==> config.mk <==
export PLATFORM = asap7
export DESIGN_NAME = alu_arbiter
export DESIGN_NICKNAME = d
export VERILOG_FILES = /design/src/rtl/alu_pkg.sv /design/src/rtl/alu_arbiter_rr_arb2.sv /design/src/rtl/alu_arbiter.sv
export SDC_FILE = /design/constraint.sdc
export NUM_CORES = 1
export LEC_CHECK = 0
export BUFFER_PORTS_ARGS = -buffer_cell BUFx2_ASAP7_75t_R
export CORE_UTILIZATION = 40
export CORNER = TC
export CTS_BUF_LIST = BUFx4_ASAP7_75t_R
export CTS_CLUSTER_DIAMETER = 20
export DETAILED_ROUTE_END_ITERATION = 7
export GPL_TIMING_DRIVEN = 0
export PLACE_DENSITY_LB_ADDON = 0.15
export REMOVE_ABC_BUFFERS = 1
export SETUP_SLACK_MARGIN = 2.0
export SYNTH_ARGS = -nofsm -noshare
export SYNTH_HDL_FRONTEND = slang
export SYNTH_SLANG_ARGS = --single-unit
export TNS_END_PERCENT = 100
==> constraint.sdc <==
# times in ps, capacitances in fF
create_clock -name clk -period 597 [get_ports clk]
set_input_delay 59.7 -clock clk [delete_from_list [all_inputs] [get_ports clk]]
set_output_delay 59.7 -clock clk [all_outputs]
set_load 5 [all_outputs]
==> src/rtl/alu_pkg.sv <==
// alu_pkg: opcodes, FSM state encoding and flag indices shared by the ALU arbiter
package alu_pkg;
  localparam logic [5:0] OP_PASSA = 6'h00;
  localparam logic [5:0] OP_PASSB = 6'h01;
  localparam logic [5:0] OP_AND   = 6'h02;
  localparam logic [5:0] OP_OR    = 6'h03;
  localparam logic [5:0] OP_XOR   = 6'h04;
  localparam logic [5:0] OP_NOR   = 6'h05;
  localparam logic [5:0] OP_NOT   = 6'h06;
  localparam logic [5:0] OP_SLL   = 6'h07;
  localparam logic [5:0] OP_SRL   = 6'h08;
  localparam logic [5:0] OP_ROR   = 6'h09;
  localparam logic [5:0] OP_SRA   = 6'h0A;
  localparam logic [5:0] OP_SLT   = 6'h0B;
  localparam logic [5:0] OP_ADD   = 6'h0C;
  localparam logic [5:0] OP_ADDU  = 6'h0D;
  typedef enum logic [1:0] {IDLE = 2'd0, EXEC = 2'd1, RESP = 2'd2} state_e;
  localparam int FLG_Z = 3;
  localparam int FLG_N = 2;
  localparam int FLG_C = 1;
  localparam int FLG_V = 0;
  // Only the adders report meaningful carry/overflow; other ops mask them.
  function automatic logic has_cv(input logic [5:0] op);
    return (op == OP_ADD) || (op == OP_ADDU);
  endfunction
endpackage

==> src/rtl/alu_arbiter_rr_arb2.sv <==
// rr_arb2: combinational 2-way round-robin grant from valid and priority pointer
module rr_arb2 (
  input  logic [1:0] valid_i,
  input  logic       ptr_i,
  output logic [1:0] gnt_o,
  output logic       idx_o
);
  // Both valid: pointer decides; otherwise whichever single port is valid wins.
  always_comb begin
    idx_o = (valid_i == 2'b11) ? ptr_i : valid_i[1];
    gnt_o = (valid_i == 2'b00) ? 2'b00 : (idx_o ? 2'b10 : 2'b01);
  end
endmodule

==> src/rtl/alu_arbiter.sv <==
// alu_arbiter: round-robin sharing of one external combinational ALU between two requesters
module alu_arbiter
  import alu_pkg::*;
#(
  parameter int EXEC_CYCLES = 1,
  parameter int OP_MAX      = 13
) (
  input  logic        clk,
  input  logic        reset,
  input  logic [1:0]  req_valid,
  output logic [1:0]  req_ready,
  input  logic [5:0]  req_op0,
  input  logic [5:0]  req_op1,
  input  logic [31:0] req_a0,
  input  logic [31:0] req_a1,
  input  logic [31:0] req_b0,
  input  logic [31:0] req_b1,
  output logic [1:0]  rsp_valid,
  input  logic [1:0]  rsp_ready,
  output logic [31:0] rsp_result,
  output logic [3:0]  rsp_flags,
  output logic        rsp_err,
  output logic [31:0] alu_op,
  output logic [31:0] alu_a,
  output logic [31:0] alu_b,
  input  logic [31:0] alu_res,
  input  logic        alu_c,
  input  logic        alu_v,
  output logic        busy
);
  state_e      state_q, state_d;
  logic        rr_ptr_q, rr_ptr_d;
  logic        owner_q, owner_d;
  logic [5:0]  op_q, op_d;
  logic [31:0] a_q, a_d, b_q, b_d;
  logic [3:0]  cnt_q, cnt_d;
  logic [31:0] result_q, result_d;
  logic [3:0]  flags_q, flags_d;
  logic        err_q, err_d;
  logic [1:0]  gnt;
  logic        gnt_idx;
  logic [5:0]  sel_op;
  logic [31:0] sel_a, sel_b;
  logic        cv;

  rr_arb2 u_arb (.valid_i(req_valid), .ptr_i(rr_ptr_q), .gnt_o(gnt), .idx_o(gnt_idx));

  // Operand mux for the port being granted this cycle.
  always_comb begin
    sel_op = gnt_idx ? req_op1 : req_op0;
    sel_a  = gnt_idx ? req_a1 : req_a0;
    sel_b  = gnt_idx ? req_b1 : req_b0;
    cv     = has_cv(op_q);
  end

  // Next-state: grant in IDLE, count and capture in EXEC, hold until consumed in RESP.
  always_comb begin
    state_d  = state_q;
    rr_ptr_d = rr_ptr_q;
    owner_d  = owner_q;
    op_d     = op_q;
    a_d      = a_q;
    b_d      = b_q;
    cnt_d    = cnt_q;
    result_d = result_q;
    flags_d  = flags_q;
    err_d    = err_q;
    case (state_q)
      IDLE: if (|req_valid) begin
        owner_d  = gnt_idx;
        rr_ptr_d = ~gnt_idx;
        cnt_d    = '0;
        if (sel_op <= 6'(OP_MAX)) begin
          op_d    = sel_op;
          a_d     = sel_a;
          b_d     = sel_b;
          state_d = EXEC;
        end else begin
          result_d = '0;
          flags_d  = '0;
          err_d    = 1'b1;
          state_d  = RESP;
        end
      end
      EXEC: if (cnt_q == 4'(EXEC_CYCLES - 1)) begin
        result_d        = alu_res;
        flags_d[FLG_Z]  = (alu_res == 32'd0);
        flags_d[FLG_N]  = alu_res[31];
        flags_d[FLG_C]  = cv & alu_c;
        flags_d[FLG_V]  = cv & alu_v;
        err_d           = 1'b0;
        state_d         = RESP;
      end else begin
        cnt_d = cnt_q + 4'd1;
      end
      RESP: state_d = rsp_ready[owner_q] ? IDLE : RESP;
      default: state_d = IDLE;
    endcase
  end

  // State and datapath registers; reset drops any in-flight request.
  always_ff @(posedge clk) begin
    if (reset) begin
      state_q  <= IDLE;
      rr_ptr_q <= 1'b0;
      owner_q  <= 1'b0;
      op_q     <= '0;
      a_q      <= '0;
      b_q      <= '0;
      cnt_q    <= '0;
      result_q <= '0;
      flags_q  <= '0;
      err_q    <= 1'b0;
    end else begin
      state_q  <= state_d;
      rr_ptr_q <= rr_ptr_d;
      owner_q  <= owner_d;
      op_q     <= op_d;
      a_q      <= a_d;
      b_q      <= b_d;
      cnt_q    <= cnt_d;
      result_q <= result_d;
      flags_q  <= flags_d;
      err_q    <= err_d;
    end
  end

  // Operand regs double as ALU drivers, so they naturally hold outside EXEC.
  always_comb begin
    req_ready  = (state_q == IDLE && !reset) ? gnt : 2'b00;
    rsp_valid  = (state_q == RESP) ? (owner_q ? 2'b10 : 2'b01) : 2'b00;
    rsp_result = result_q;
    rsp_flags  = flags_q;
    rsp_err    = err_q;
    alu_op     = {26'b0, op_q};
    alu_a      = a_q;
    alu_b      = b_q;
    busy       = (state_q != IDLE);
  end
endmodule

After elaboration in Yosys (flattened, before gate mapping) --
Index checks and enable logic that the tools add are counted.
Storage, ports and cells: word-level logic and storage cells 71, input port bits 180, output and inout bits 138, register bits 115
Cells by class: equal/unequal tests 9, add/subtract/negate cells 1, $lt $le $gt $ge 2, reduce and logical (&&, ||, !) cells 15, bitwise logic cells 3, muxes and demuxes 31
Operators by type and width (number):
- $mux W32 | 5
- $pmux W32 S2 | 1
- $logic_not A32 Y1 | 1
- $mux W4 | 5
- $mux W2 | 9
- $pmux W4 S2 | 2
- $eq A6 B4 Y1 const B | 2
- $ne A2 B2 Y1 const B | 4
- $le A6 B4 Y1 const B | 1
- $mux W1 | 6
- $mux W6 | 1
- $pmux W2 S3 | 1
- $reduce_and A3 Y1 | 2
- $add A4 B1 Y4 const B | 1
- $eq A2 B2 Y1 const B | 2
- $logic_not A2 Y1 | 2
- $logic_not A4 Y1 | 1
- $reduce_and A2 Y1 | 2
- $reduce_and A4 Y1 | 1
- $reduce_bool A2 Y1 | 2
- $and A1 B1 Y1 | 2
- $eq A2 B1 Y1 const B | 1
- $lt A1 B2 Y1 const B | 1
- $pmux W1 S2 | 1
- 5 further kinds | 5

Depth between registers and ports, before layout --
Gate-level depths: netlist (run 1).
depth in word-level cells 7, mapped depth 8, gate-level depth less buffers 5

Hierarchy --
From an unflattened synthesis (run 1), not the netlist that was laid out.
Unflattened totals: cells, all modules 765, area, all modules 88.676 µm²
By module, submodules not included:
- alu_arbiter | times used 1, seq. area each 33.242 µm², cells an instance 761, area an instance 88.326 µm²
- rr_arb2 | times used 1, seq. area each 0.000 µm², cells an instance 4, area an instance 0.350 µm²

Least setup slack after synthesis (run 1) --
Ideal clock, no wire load.
path kind reg-to-reg, start point register cnt_q[0], end point register result_q[10], in the netlist rsp_result[10], period minus slack after synthesis 269.0 ps, required time 576.1 ps, library setup time 20.9 ps, cell stages (with the launch flop) 8, path slack 328.0 ps, arrival 248.1 ps, path buffers 2, path through DFFHQNx1 > AND4x1 > OAI21x1 > AO21x1 > BUFx3 > BUFx2 > OR4x1 > OAI21x1
On the way: cells in the longest elaborated chain, start to end 3
Ends and longest elaborated chain:
- start: declaration | RTL line alu_arbiter.sv:36 | logic [3:0] cnt_q, cnt_d;
- start signal: assignment | RTL line alu_arbiter.sv:121 | cnt_q <= cnt_d;
- $logic_not A4 Y1 | RTL line alu_arbiter.sv:85 | EXEC: if (cnt_q == 4'(EXEC_CYCLES - 1)) begin
- $ne A2 B2 Y1 (no source line)
- $reduce_and A4 Y1 (no source line)
- end signal: assignment | RTL line alu_arbiter.sv:122 | result_q <= result_d;
- end: declaration | RTL line alu_arbiter.sv:37 | logic [31:0] result_q, result_d;
No other way between the ends. A chain may end at the register's enable or synchronous reset.

Worst setup path in the final report (run 1) --
start point input port req_valid[1], end point register err_q, in the netlist rsp_err
On the way: cells in the longest elaborated chain, start to end 6, elaborated cells between the ends (all ways) 8, those cells by class order compare: 1; eq/ne: 3; mux: 2; reduce/logical: 2
Ends and longest elaborated chain:
- start: declaration | RTL line alu_arbiter.sv:10 | input logic [1:0] req_valid,
- $eq A2 B2 Y1 | RTL line alu_arbiter_rr_arb2.sv:10 | idx_o = (valid_i == 2'b11) ? ptr_i : valid_i[1];
- $mux W1 | RTL line alu_arbiter_rr_arb2.sv:10
- $mux W6 | RTL line alu_arbiter.sv:50 | sel_op = gnt_idx ? req_op1 : req_op0;
- $le A6 B4 Y1 | RTL line alu_arbiter.sv:73 | if (sel_op <= 6'(OP_MAX)) begin
- $ne A2 B2 Y1 (no source line)
- $reduce_and A4 Y1 (no source line) (*)
- end signal: assignment | RTL line alu_arbiter.sv:124 | err_q <= err_d;
- end: declaration | RTL line alu_arbiter.sv:39 | logic err_q, err_d;
Every way passes the cells marked *; elsewhere a longest branch is shown, timed or not.

==> results of run 1 <==
## final timing paths
| check | to | from | cells past startpoint | slack, ps |
|---|---|---|---|---|
| worst min-delay path | rsp_result[28] | alu_res[28] | 4 | 16 |
| worst max-delay path | rsp_err | req_valid[1] | 5 | 23 |
| worst min register to register | op_q[4] | op_q[4] | 2 | 64 |
| worst max register to register | rsp_err | rr_ptr_q | 5 | 52 |
## area by class of cell
class	instances	area (sq um)	share of cell area (%)
clock inverters	12	0.831	0.731
clock buffers	20	2.04	1.80
well taps	110	3.21	2.82
tie cells	26	1.14	1.00
inverters	146	6.40	5.63
repair buffers	305	23.7	20.9
multi-input cells	442	43.1	37.9
flip-flops and latches	114	33.2	29.2
## cells in the mapped netlist
cell | n | area (sq um)
AND2x2_ASAP7_75t_R | 7 | 0.612
AND3x1_ASAP7_75t_R | 75 | 6.56
AND4x1_ASAP7_75t_R | 6 | 0.612
AO21x1_ASAP7_75t_R | 73 | 6.39
AOI211x1_ASAP7_75t_R | 1 | 0.175
AOI21x1_ASAP7_75t_R | 1 | 0.117
BUFx2_ASAP7_75t_R | 78 | 5.69
BUFx3_ASAP7_75t_R | 3 | 0.262
BUFx4f_ASAP7_75t_R | 3 | 0.350
BUFx6f_ASAP7_75t_R | 8 | 1.17
DFFHQNx1_ASAP7_75t_R | 114 | 33.2
INVx1_ASAP7_75t_R | 146 | 6.39
NAND2x1_ASAP7_75t_R | 73 | 6.39
NAND2x2_ASAP7_75t_R | 2 | 0.292
NAND3x1_ASAP7_75t_R | 1 | 0.160
NOR2x1_ASAP7_75t_R | 5 | 0.437
NOR2x2_ASAP7_75t_R | 2 | 0.292
OA211x2_ASAP7_75t_R | 72 | 8.40
OA21x2_ASAP7_75t_R | 3 | 0.306
OAI21x1_ASAP7_75t_R | 36 | 4.20
OR2x2_ASAP7_75t_R | 34 | 2.97
OR3x1_ASAP7_75t_R | 7 | 0.612
OR4x1_ASAP7_75t_R | 39 | 3.98
OR5x1_ASAP7_75t_R | 4 | 0.467
TIELOx1_ASAP7_75t_R | 1 | 0.0437
XOR2x2_ASAP7_75t_R | 1 | 0.160
## layout by cell type (no fill, tap or decap)
| master | netlist | layout |
|---|---|---|
| AND2x2_ASAP7_75t_R | 7 | 7 |
| AND3x1_ASAP7_75t_R | 75 | 75 |
| AND4x1_ASAP7_75t_R | 6 | 6 |
| AO21x1_ASAP7_75t_R | 73 | 73 |
| AOI211x1_ASAP7_75t_R | 1 | 1 |
| AOI21x1_ASAP7_75t_R | 1 | 1 |
| BUFx10_ASAP7_75t_R | 0 | 5 |
| BUFx16f_ASAP7_75t_R | 0 | 1 |
| BUFx2_ASAP7_75t_R | 78 | 291 |
| BUFx4_ASAP7_75t_R | 0 | 20 |
| BUFx6f_ASAP7_75t_R | 8 | 8 |
| DFFHQNx1_ASAP7_75t_R | 114 | 114 |
| INVx1_ASAP7_75t_R | 146 | 145 |
| INVx2_ASAP7_75t_R | 0 | 6 |
| INVx3_ASAP7_75t_R | 0 | 5 |
| INVx4_ASAP7_75t_R | 0 | 2 |
| NAND2x1_ASAP7_75t_R | 73 | 73 |
| NAND2x2_ASAP7_75t_R | 2 | 2 |
| NAND3x1_ASAP7_75t_R | 1 | 1 |
| NOR2x1_ASAP7_75t_R | 5 | 5 |
| NOR2x2_ASAP7_75t_R | 2 | 2 |
| OA211x2_ASAP7_75t_R | 72 | 72 |
| OA21x2_ASAP7_75t_R | 3 | 3 |
| OAI21x1_ASAP7_75t_R | 36 | 36 |
| OR2x2_ASAP7_75t_R | 34 | 34 |
| OR3x1_ASAP7_75t_R | 7 | 7 |
| OR4x1_ASAP7_75t_R | 39 | 39 |
| OR5x1_ASAP7_75t_R | 4 | 4 |
| TIELOx1_ASAP7_75t_R | 1 | 26 |
| XOR2x2_ASAP7_75t_R | 1 | 1 |
## where the power goes
| group | internal [mW] | switching (mW) |
|---|---|---|
| sequential | 0.245 | 0.00975 |
| combinational | 0.0705 | 0.0918 |
| clock | 0.0662 | 0.0887 |
| total | 0.382 | 0.190 |
## logic make-up after synthesis
| family | Yosys count |
|---|---|
| AND/OR/NAND/NOR | 255 |
| buffers and inverters | 238 |
| AO/OA/AOI/OAI | 186 |
| flip-flops | 114 |
| XOR/XNOR | 1 |
| other | 1 |
## registers in the layout (all words and copies together), names as in the netlist
| signal | count |
|---|---|
| rsp_flags | 4 |
| alu_b | 32 |
| rsp_err | 1 |
| op_q | 6 |
| cnt_q | 4 |
| alu_a | 32 |
| owner_q | 1 |
| state_q | 2 |
| rr_ptr_q | 1 |
| rsp_result | 31 |
## metrics by stage
| stage | util [%] | cell area, sq um |
|---|---|---|
| after global routing | 51.2 | 114 |
| after CTS | 51.2 | 114 |
| after global placement | 48.8 | 108 |
| after floorplan | - | 83.9 |
| final | 51.2 | 114 |
| after detailed placement | 49.9 | 111 |
## per-layer routing
layer | part of all wire, % | global-route usage [%]
M7 | 0 | 0
M6 | 0 | 0
M5 | 6.4 | 3.73
M4 | 16 | 6.75
M3 | 39 | 15.5
M2 | 39 | 20.8
## worst reg2reg max path, delay by kind of cell (launching register included)
family / cells / stage delay [ps]
compound gates: 2 / 167
flops: 1 / 63
simple gates: 3 / 308
==> impl_summary.log, run 1 <==
[metrics] run status: finished clean
[metrics] total detailed-routing wirelength: 2.27 mm
[metrics] kind of capture point of the worst setup path: flop
[metrics] # clock sinks: 114
[metrics] Vert. Die Dim: 17.0 um
[metrics] largest net degree at the start of global routing: 74
[metrics] crit path max fanout: 73
[metrics] via count of the first global-routing pass: 7,193
[metrics] portion of the clock cycle consumed by the worst path in the final layout: 96.2%
[metrics] number of setup buffers added after CTS: 0
[metrics] filler-free cell count of the finished design: 1,175
[metrics] hpwl dp: 1.70 mm
[metrics] delay contributed by the slowest stage of the critical path: 160 ps
[metrics] Post-Route Skew: 4.30 ps
[metrics] flip-flop and latch count after synthesis: 114
[metrics] number of DRC violations after detailed routing: 0
[metrics] area of the core: 222 sq um
[metrics] worst-case setup slack after placement: -16.7 ps
[metrics] M2 wire length: 875 um
[metrics] routability cong.: 0.547
[metrics] area share of fa/ha/maj cells after synthesis: 0%
[metrics] worst setup path category: input pin to flop
[metrics] Least-Margin Pin Slew: 299 ps
[metrics] global-route wire length before repair: 3.50 mm
[metrics] unrepaired setup endpoints after global routing: false
[metrics] worst path required time: 660 ps
[metrics] CTS Hold Buffers Added: 0
[metrics] starting DRC count in detailed routing: 165
[metrics] average detailed-routed wire length per instance: 1.93 um
[metrics] setup total negative slack: 0 ps
[metrics] M3 wire len: 892 um
[metrics] Inserted Diodes: 0
[metrics] synth unique cells: 26
[metrics] count of endpoints failing setup in the final report: 0
[metrics] cell count after synthesis: 795
[metrics] number of rows in the core area: 55
[metrics] count of warnings emitted by yosys: 1
[metrics] worst path setup slack after routing: 22.6 ps
[metrics] fraction of layout cells with a size suffix above 1: 43.1%
[metrics] Hold Path Class: input pin to flop
[metrics] Ports: 318
[metrics] combined buffer and inverter count along the critical path: 1
[metrics] TritonCTS buffer count: 17
[metrics] TritonCTS clock tree: done
[metrics] Final Power: 0.572 mW
[metrics] depth of the CTS H-tree: 4
[metrics] I/O Buffers: 291
[metrics] critical path, cell by cell: BUFx2 > NOR2x1 > AO21x1 > NOR2x2 > OA211x2
[metrics] global routing usage summed across all routing layers: 9.37%
[metrics] maximum achievable frequency: 1740 MHz
[metrics] register area share after synthesis: 36.8%
[metrics] width of the die: 17.0 um
[metrics] routed wl M4: 355 um
[metrics] dominant combinational cell family by area after synthesis: simple AND/OR/NAND/NOR gates
[metrics] Filler Cells Inserted: 1,318
[metrics] power density relative to cell area: 5030 nW/um^2
[metrics] clock tree root buffer cell: BUFx4_ASAP7_75t_R
[metrics] share of the synthesized netlist area taken by xor and xnor gates: 0.178%
[metrics] Max VDD drop: 0.00146 V
[metrics] compound-cell area share of the yosys netlist: 21.7%
[metrics] # resized after CTS: 0
[metrics] effective utilization at floorplan: 40.6%
[metrics] relative slew slack: 6.70%
[metrics] count of nets left with antenna violations after detail routing: 0
[metrics] final count of pins violating max slew: 0
[metrics] cell leakage power: 107 nW
[metrics] overall overflow remaining after global route: 0
[metrics] full die area: 290 sq um
[metrics] startpoint class of the critical path: input pin
[metrics] Tmin final: 574 ps
[metrics] layout-stage area growth over the synthesis result: 26.0%
[metrics] critical path's top delay family: simple AND/OR/NAND/NOR gates
[metrics] vias after detailed routing: 7,444
[metrics] share of synthesized cell area in and, or, nand and nor gates: 25.9%
[metrics] Clock Pin Slew Worst Setup and Hold Paths: 22 ps
[metrics] Final Hold Vio Count: 0
[metrics] number of buffers on the longest clock path: 2
[metrics] average cell area after synthesis: 0.114 sq um
[metrics] number of iterations in the first detailed-routing pass: 4
[metrics] Cell Count Post-Placement: 1,143
[metrics] post-detailed-route via-to-cell ratio: 6.34
[metrics] arrival time at the worst endpoint: 637 ps
[metrics] max-cap violation count: 0
[metrics] Max stage delay cell, worst path: NOR2x2_ASAP7_75t_R
[metrics] post-synth design cell area: 90.3 sq um
[metrics] clock insertion delay at the later pin of the skew report: 72 ps
[metrics] Final Hold Slack: 16.2 ps
[metrics] Net count, final: 1,232
No activity file was read; power rests on OpenSTA's default activity.
==> inputs of run 2 (changes only) <==
--- a/config.mk
+++ b/config.mk
@@ -6,14 +6,15 @@
 export NUM_CORES = 1
 export LEC_CHECK = 0
 export BUFFER_PORTS_ARGS = -buffer_cell BUFx2_ASAP7_75t_R
-export CORE_UTILIZATION = 40
+export CELL_PAD_IN_SITES_DETAIL_PLACEMENT = 2
+export CELL_PAD_IN_SITES_GLOBAL_PLACEMENT = 2
+export CORE_UTILIZATION = 30
 export CORNER = TC
-export CTS_BUF_LIST = BUFx4_ASAP7_75t_R
+export CTS_BUF_LIST = BUFx8_ASAP7_75t_R BUFx16f_ASAP7_75t_R
 export CTS_CLUSTER_DIAMETER = 20
 export DETAILED_ROUTE_END_ITERATION = 7
 export GPL_TIMING_DRIVEN = 0
 export PLACE_DENSITY_LB_ADDON = 0.15
-export REMOVE_ABC_BUFFERS = 1
 export SETUP_SLACK_MARGIN = 2.0
 export SYNTH_ARGS = -nofsm -noshare
 export SYNTH_HDL_FRONTEND = slang
==> run 2 against run 1 <==
- clock power up 110%
- maximum frequency up 54%
- power up 33%
- clock-buffer cell count down 1
- clock skew up 1.6 ps
- via count up 7.4%
- critical path depth unchanged
- register-to-register slack better by 250 ps
- critical endpoint is now req_ready[0]
- largest cell class unchanged
==> impl_summary.log, run 2 (synthesis results as in run 1) <==
[metrics] number of buffers on the longest clock path: 2 (unchanged)
[metrics] arrival time at the worst endpoint: 314 ps (was 637 ps)
[metrics] area of the core: 294 sq um (was 222 sq um)
[metrics] largest net degree at the start of global routing: 17 (was 74)
[metrics] Net count, final: 1,309 (was 1,232)
[metrics] worst r2r path cells: 7 (was 5)
[metrics] cell leakage power: 119 nW (was 107 nW)
[metrics] number of rows in the core area: 63 (was 55)
[metrics] total detailed-routing wirelength: 2.88 mm (was 2.27 mm)
[metrics] worst setup path category: flop to primary output (was input pin to flop)
[metrics] relative slew slack: 78.4% (was 6.70%)
[metrics] filler-free cell count of the finished design: 1,268 (was 1,175)
[metrics] area of the multi-input gates: 43.1 sq um (unchanged)
[metrics] Post-Route Skew: 5.93 ps (was 4.30 ps)
[metrics] startpoint class of the critical path: flop (was input pin)
[metrics] post-detailed-route via-to-cell ratio: 6.31 (was 6.34)
[metrics] final count of pins violating max slew: 0 (unchanged)
[metrics] Hold Crit Depth: 4 (unchanged)
[metrics] critical register-to-register path endpoint: rsp_result[4] (was rsp_err)
[metrics] Max VDD drop: 0.00278 V (was 0.00146 V)
[metrics] number of iterations in the first detailed-routing pass: 4 (unchanged)
[metrics] TritonCTS clock tree: done (unchanged)
[metrics] Vert. Die Dim: 19.3 um (was 17.0 um)
[metrics] vias after detailed routing: 7,998 (was 7,444)
[metrics] number of DRC violations after detailed routing: 0 (unchanged)
[metrics] routability cong.: 0.559 (was 0.547)
[metrics] # clock sinks: 114 (unchanged)
[metrics] leading cell types in the layout, fill and taps excluded: BUFx2_ASAP7_75t_R, INVx1_ASAP7_75t_R, DFFHQNx1_ASAP7_75t_R (unchanged)
[metrics] switching part of the total: 29.3% (was 33.3%)
[metrics] overall overflow remaining after global route: 0 (unchanged)
[metrics] global routing usage summed across all routing layers: 9.30% (was 9.37%)
[metrics] power density relative to cell area: 6180 nW/um^2 (was 5030 nW/um^2)
[metrics] TritonCTS buffer count: 17 (unchanged)
[metrics] hold_sp: alu_res[15] (was alu_res[28])
[metrics] Cell Count Post-Placement: 1,236 (was 1,143)
[metrics] clock insertion delay at the later pin of the skew report: 77 ps (was 72 ps)
[metrics] crit path max fanout: 10 (was 73)
[metrics] global-route wire length before repair: 4.30 mm (was 3.50 mm)
[metrics] area used by sequential logic in the layout: 33.2 sq um (unchanged)
[metrics] reg-to-reg setup timing slack: 307 ps (was 52 ps)
[metrics] count of endpoints failing setup in the final report: 0 (unchanged)
[metrics] max-cap violation count: 0 (unchanged)
[metrics] run status: finished clean (unchanged)
[metrics] width of the die: 19.3 um (was 17.0 um)
[metrics] effective utilization at floorplan: 30.7% (was 40.6%)
[metrics] count of nets left with antenna violations after detail routing: 0 (unchanged)
[metrics] leading cell type in the layout, fill and taps excluded: BUFx2_ASAP7_75t_R (unchanged)
[metrics] worst-case setup slack after placement: 277 ps (was -16.7 ps)
[metrics] layout-stage area growth over the synthesis result: 36.0% (was 26.0%)
[metrics] via count of the first global-routing pass: 8,388 (was 7,193)
[metrics] full die area: 374 sq um (was 290 sq um)
[metrics] number of setup buffers added after CTS: 0 (unchanged)
[metrics] utilization after layout: 41.8% (was 51.2%)
[metrics] Final Power: 0.759 mW (was 0.572 mW)
[metrics] Filler Cells Inserted: 2,052 (was 1,318)
[metrics] fraction of layout cells with a size suffix above 1: 46.6% (was 43.1%)
[metrics] unrepaired setup endpoints after global routing: false (unchanged)
[metrics] Clock Pin Slew Worst Setup and Hold Paths: 13 ps (was 22 ps)
[metrics] worst hold endpoint: rsp_result[15] (was rsp_result[28])
[metrics] clock tree root buffer cell: BUFx8_ASAP7_75t_R (was BUFx4_ASAP7_75t_R)
[metrics] Tmin final: 374 ps (was 574 ps)
[metrics] CTS Hold Buffers Added: 0 (unchanged)
[metrics] setup total negative slack: 0 ps (unchanged)
[metrics] starting DRC count in detailed routing: 116 (was 165)
[metrics] Final Hold Vio Count: 0 (unchanged)
[metrics] Inserted Diodes: 0 (unchanged)
[metrics] worst r2r src: rr_ptr_q (unchanged)
[metrics] Least-Margin Pin Slew: 69.3 ps (was 299 ps)
[metrics] portion of the clock cycle consumed by the worst path in the final layout: 62.6% (was 96.2%)
[metrics] Sequential Power Share: 33.9% (was 44.5%)
[metrics] kind of capture point of the worst setup path: primary output (was flop)
[metrics] Internal: 0.537 mW (was 0.382 mW)
[metrics] hpwl dp: 2.33 mm (was 1.70 mm)
[metrics] share of total power in combinational logic: 23.1% (was 28.4%)
[metrics] # resized after CTS: 0 (unchanged)
[metrics] worst path setup slack after routing: 223 ps (was 22.6 ps)
[metrics] maximum achievable frequency: 2680 MHz (was 1740 MHz)
[metrics] I/O Buffers: 290 (was 291)
[metrics] depth of the CTS H-tree: 4 (unchanged)
[metrics] Ports: 318 (unchanged)
[metrics] net switching power figure: 0.222 mW (was 0.190 mW)
[metrics] clock power share: 43.0% (was 27.1%)
[metrics] worst path required time: 537 ps (was 660 ps)
[metrics] Hold Path Class: input pin to flop (unchanged)
[metrics] average detailed-routed wire length per instance: 2.27 um (was 1.93 um)
run 2: cell types whose count changed in the layout (fill, tap and decap cells not counted), sizes merged:
cell	delta
INV	+1
BUF	+76
run 2: per-stage QoR:
step	hold WS, ps	cell area, sq um
finish	13.2	123
global route	10.4	123
CTS	12.4	123
detailed placement	64.0	116
global placement	63.9	116
floorplan	66.6	91.4
run 2: power by group through the flow:
stage	Sequential (mW)	Clock [mW]	Combinational, mW
floorplan	0.262	0	0.125
global placement	0.263	0	0.176
detailed placement	0.263	0	0.176
CTS	0.258	0.329	0.177
global route	0.258	0.337	0.184
finish	0.258	0.326	0.175
run 2: critical path, stage by stage, from the launching register on:
cell                  delay, ps
DFFHQNx1_ASAP7_75t_R         60
NAND2x2_ASAP7_75t_R          23
NAND2x1_ASAP7_75t_R          42
BUFx2_ASAP7_75t_R            46
AND3x1_ASAP7_75t_R           33
BUFx2_ASAP7_75t_R            31
run 2: layout make-up:
type	count	area share, %
Tap cell	126	2.99
Sequential cell	114	27.1
Tie cell	26	0.926
Clock buffer	19	4.73
Multi-Input combinational cell	442	35.1
Inverter	146	5.20
Buffer	92	6.08
Timing Repair Buffer	290	17.2
Clock inverter	13	0.653
run 2: per-layer routing:
layer / wire (um) / part of all wire (%) / GRT usage, % / vias to the layer above
M1: - / - / - / 3243
M2: 1110 / 39 / 18.8 / 4114
M3: 1190 / 41 / 16.8 / 459
M4: 342 / 12 / 5.61 / 182
M5: 244 / 8.5 / 5.02 / 0
M6: 0 / 0 / 0 / 0
M7: 0 / 0 / 0 / -
run 2: worst max-delay path by stage:
stage | from | end | depth (start not counted)
floorplan | cnt_q[0] | rsp_result[10] | 7
global placement | req_valid[0] | req_ready[0] | 6
detailed placement | req_valid[0] | req_ready[0] | 6
CTS | rr_ptr_q | req_ready[0] | 5
global route | rr_ptr_q | req_ready[0] | 5
finish | rr_ptr_q | req_ready[0] | 5
==> inputs of run 3 (changes only) <==
--- a/config.mk
+++ b/config.mk
@@ -5,10 +5,11 @@
 export SDC_FILE = /design/constraint.sdc
 export NUM_CORES = 1
 export LEC_CHECK = 0
+export ABC_AREA = 1
 export BUFFER_PORTS_ARGS = -buffer_cell BUFx2_ASAP7_75t_R
 export CELL_PAD_IN_SITES_DETAIL_PLACEMENT = 2
 export CELL_PAD_IN_SITES_GLOBAL_PLACEMENT = 2
-export CORE_UTILIZATION = 30
+export CORE_UTILIZATION = 28
 export CORNER = TC
 export CTS_BUF_LIST = BUFx8_ASAP7_75t_R BUFx16f_ASAP7_75t_R
 export CTS_CLUSTER_DIAMETER = 20
==> constraint.sdc (replaced) <==
# times in ps, capacitances in fF
create_clock -name clk -period 315 [get_ports clk]
set_input_delay 31.5 -clock clk [delete_from_list [all_inputs] [get_ports clk]]
set_output_delay 31.5 -clock clk [all_outputs]
set_load 5 [all_outputs]
==> run 3 against run 2 <==
- clock skew shrank 0.36 ps
- via count grew 13%
- worst hold slack lost 12 ps
- non-clock buffer count grew 121
- clock power grew 74%
- highest routed layer unchanged
==> impl_summary.log, run 3 <==
[metrics] number of buffers on the longest clock path: 2 (unchanged)
[metrics] count leader, synth: INVx1_ASAP7_75t_R (unchanged)
[metrics] TritonCTS buffer count: 17 (unchanged)
[metrics] post-synthesis cell type with the largest combined area: DFFHQNx1_ASAP7_75t_R (unchanged)
[metrics] Max VDD drop: 0.00549 V (was 0.00278 V)
[metrics] routing usage on M4: 3.65% (was 5.61%)
[metrics] M3 wire len: 1.55 mm (was 1.19 mm)
[metrics] number of iterations in the first detailed-routing pass: 3 (was 4)
[metrics] I/O Buffers: 289 (was 290)
[metrics] M2 wire length: 1.35 mm (was 1.11 mm)
[metrics] worst r2r src: rr_ptr_q (unchanged)
[metrics] maximum achievable frequency: 3230 MHz
[metrics] cell types with the largest area share after synthesis: DFFHQNx1_ASAP7_75t_R, NOR2x2_ASAP7_75t_R, OAI21x1_ASAP7_75t_R (was DFFHQNx1_ASAP7_75t_R, OA211x2_ASAP7_75t_R, AND3x1_ASAP7_75t_R)
[metrics] vias after detailed routing: 9,052 (was 7,998)
[metrics] register area share after synthesis: 29.9% (was 36.8%)
[metrics] critical register-to-register path endpoint: rsp_result[11] (was rsp_result[4])
[metrics] worst-case setup slack after placement: -14.6 ps (was 277 ps)
[metrics] Final Hold Vio Count: 0 (unchanged)
[metrics] Filler Cells Inserted: 2,578 (was 2,052)
[metrics] Internal: 1.31 mW (was 0.537 mW)
[metrics] worst path setup slack after routing: 5.50 ps (was 223 ps)
[metrics] portion of the clock cycle consumed by the worst path in the final layout: 98.3%
[metrics] cell count after synthesis: 901 (was 795)
[metrics] fraction of layout cells with a size suffix above 1: 52.4% (was 46.6%)
[metrics] crit path max fanout: 10 (unchanged)
[metrics] M3 track utilization from global routing: 16.4% (was 16.8%)
[metrics] total detailed-routing wirelength: 3.37 mm (was 2.88 mm)
[metrics] area of the core: 392 sq um (was 294 sq um)
[metrics] final count of pins violating max slew: 0 (unchanged)
[metrics] Tmin final: 310 ps
[metrics] startpoint class of the critical path: flop (unchanged)
[metrics] routability cong.: 0.557 (was 0.559)
[metrics] number of rows in the core area: 73 (was 63)
[metrics] global-route wire length before repair: 4.99 mm (was 4.30 mm)
[metrics] width of the die: 21.9 um (was 19.3 um)
[metrics] max-cap violation count: 0 (unchanged)
[metrics] clock tree root buffer cell: BUFx8_ASAP7_75t_R (unchanged)
[metrics] leading cell types in the layout, fill and taps excluded: BUFx2_ASAP7_75t_R, INVx1_ASAP7_75t_R, DFFHQNx1_ASAP7_75t_R (unchanged)
[metrics] Clock Pin Slew Worst Setup and Hold Paths: 11 ps (was 13 ps)
[metrics] switching part of the total: 35.4% (was 29.3%)
[metrics] clock insertion delay at the later pin of the skew report: 78 ps (was 77 ps)
[metrics] net switching power figure: 0.715 mW (was 0.222 mW)
[metrics] cell leakage power: 146 nW (was 119 nW)
[metrics] reg-to-reg setup timing slack: 5 ps (was 307 ps)
[metrics] synth unique cells: 36 (was 26)
[metrics] depth of the CTS H-tree: 4 (unchanged)
[metrics] Sequential Power Share: 28.0% (was 33.9%)
[metrics] clock power share: 28.1% (was 43.0%)
[metrics] TritonCTS clock tree: done (unchanged)
[metrics] Synth top area share: 29.9% (was 36.8%)
[metrics] # clock sinks: 114 (unchanged)
[metrics] average cell area after synthesis: 0.123 sq um (was 0.114 sq um)
[metrics] layout-stage area growth over the synthesis result: 40.3% (was 36.0%)
[metrics] count of endpoints failing setup in the final report: 0 (unchanged)
[metrics] most utilized layer in the global route result: M2 (unchanged)
[metrics] M2 usage in global routing: 17.9% (was 18.8%)
[metrics] full die area: 480 sq um (was 374 sq um)
[metrics] Hold Path Class: input pin to flop (unchanged)
[metrics] run status: finished clean (unchanged)
[metrics] leading cell type in the layout, fill and taps excluded: BUFx2_ASAP7_75t_R (unchanged)
[metrics] worst setup path start: rr_ptr_q (unchanged)
[metrics] power density relative to cell area: 13,000 nW/um^2 (was 6180 nW/um^2)
[metrics] worst r2r path cells: 12 (was 7)
[metrics] Vert. Die Dim: 21.9 um (was 19.3 um)
[metrics] routed wl M4: 288 um (was 342 um)
[metrics] worst setup path category: flop to flop (was flop to primary output)
[metrics] leading post-synthesis cells by instance count: INVx1_ASAP7_75t_R, DFFHQNx1_ASAP7_75t_R, AND3x1_ASAP7_75t_R (was INVx1_ASAP7_75t_R, DFFHQNx1_ASAP7_75t_R, BUFx2_ASAP7_75t_R)
[metrics] global routing usage summed across all routing layers: 8.40% (was 9.30%)
[metrics] average detailed-routed wire length per instance: 2.23 um (was 2.27 um)
[metrics] Net count, final: 1,538 (was 1,309)
[metrics] flip-flop and latch count after synthesis: 114 (unchanged)
[metrics] share of total power in combinational logic: 43.9% (was 23.1%)
[metrics] unrepaired setup endpoints after global routing: true (was false)
[metrics] Post-Route Skew: 5.58 ps (was 5.93 ps)
[metrics] CP Capture Point: rsp_result[11] (was req_ready[0])
[metrics] arrival time at the worst endpoint: 373 ps (was 314 ps)
[metrics] Inserted Diodes: 0 (unchanged)
[metrics] Least-Margin Pin Slew: 96.7 ps (was 69.3 ps)
[metrics] post-detailed-route via-to-cell ratio: 5.99 (was 6.31)
[metrics] kind of capture point of the worst setup path: flop (was primary output)
[metrics] effective utilization at floorplan: 28.4% (was 30.7%)
[metrics] count of warnings emitted by yosys: 1 (unchanged)
[metrics] relative slew slack: 69.8% (was 78.4%)
[metrics] Final Hold Slack: 1.47 ps (was 13.2 ps)
[metrics] setup total negative slack: 0 ps (unchanged)
[metrics] worst path required time: 378 ps (was 537 ps)
[metrics] overall overflow remaining after global route: 0 (unchanged)
[metrics] post-synth design cell area: 111 sq um (was 90.3 sq um)
[metrics] Ports: 318 (unchanged)
[metrics] dominant synthesized flop cell: DFFHQNx1_ASAP7_75t_R (unchanged)
[metrics] hpwl dp: 2.61 mm (was 2.33 mm)
[metrics] largest net degree at the start of global routing: 17 (unchanged)
[metrics] Async SR Flop Fraction: 0% (unchanged)
[metrics] count of nets left with antenna violations after detail routing: 0 (unchanged)
[metrics] starting DRC count in detailed routing: 131 (was 116)
[metrics] via count of the first global-routing pass: 9,306 (was 8,388)
[metrics] number of DRC violations after detailed routing: 0 (unchanged)
run 3: cell types whose count changed in the layout (fill, tap and decap cells not counted), sizes merged, moves of 36 or more:
cell   change
AND2      +62
AND3      +36
BUF      +120
NAND2     -54
NOR2     +142
OA211     -70
OAI21     +70
run 3: worst min-delay path by stage:
stage,start,end,slack (ps),cells after the start
after floorplan,req_op0[2],op_q[2],56,4
after global placement,op_q[3],op_q[3],60,1
after detailed placement,op_q[3],op_q[3],61,1
after CTS,req_b0[10],alu_b[10],0.06,4
after global routing,req_b0[10],alu_b[10],0.9,4
final,req_b0[5],alu_b[5],1,4
run 3: cells by family after synthesis:
kind of cell              Yosys count  share of synthesized area [%]
other                               1                         0.0394
xor gates and xnor gates            1                          0.144
AOI/OAI and AO/OA                 192                           18.4
buffers and inverters             225                           14.6
and+or+nand+nor                   368                           36.8
DFF                               114                           29.9
run 3: final cells by class:
| cell class | instances | area (sq um) | share of cell area (%) |
|---|---|---|---|
| inverter | 135 | 6.09 | 3.91 |
| buffer | 90 | 10.6 | 6.77 |
| tap | 146 | 4.26 | 2.73 |
| sequential | 114 | 33.3 | 21.3 |
| tie | 26 | 1.14 | 0.730 |
| multi-input combinational | 561 | 63.1 | 40.5 |
| timing repair buffer | 413 | 31.6 | 20.3 |
| clock inverter | 8 | 0.379 | 0.243 |
| clock buffer | 18 | 5.48 | 3.52 |
run 3: critical path, cell delays in order, from the launching register on:
cell and delay [ps]:
DFFHQNx1_ASAP7_75t_R 65, AND2x4_ASAP7_75t_R 35, BUFx6f_ASAP7_75t_R 19, OAI21x1_ASAP7_75t_R 13, NAND2x1_ASAP7_75t_R 12, NOR2x1_ASAP7_75t_R 13
AOI21x1_ASAP7_75t_R 18, BUFx6f_ASAP7_75t_R 22, AOI21x1_ASAP7_75t_R 14, BUFx6f_ASAP7_75t_R 25, BUFx12f_ASAP7_75t_R 23, NOR2x1_ASAP7_75t_R 17
NOR2x2_ASAP7_75t_R 12
run 3: timing repair:
item                                    4_1_cts  5_1_grt
endpoints found under the setup margin       91       96
gates resized for setup                       3       49
endpoints found under the hold margin       102        0
pin swaps                                     4       14
setup buffers                                12        8
cloned                                        0        5
hold buffers                                 99        0
run 3: metrics by stage:
step                      instance area [sq um]  utilization, %  std cells  power (mW)
after floorplan                             112               -        926        1.22
after global placement                      137            35.1       1361        1.39
after detailed placement                    137            35.1       1361        1.39
after CTS                                   152            38.8       1498        2.00
after global routing                        156            39.8       1511        2.10
final                                       156            39.8       1511        2.02
run 3: power by group through the flow:
stage	Combinational, mW	Clock, mW	Sequential [mW]
final	0.887	0.568	0.567
after CTS	0.851	0.580	0.566
after floorplan	0.648	0	0.573
after global placement	0.809	0	0.576
after global routing	0.928	0.597	0.570
after detailed placement	0.811	0	0.577
run 3: per-layer routing:
metal	vias to the layer above	share of wire (%)
M4	195	8.6
M2	4703	40
M3	449	46
M5	0	5.2
M6	0	0
M1	3705	-
M7	-	0
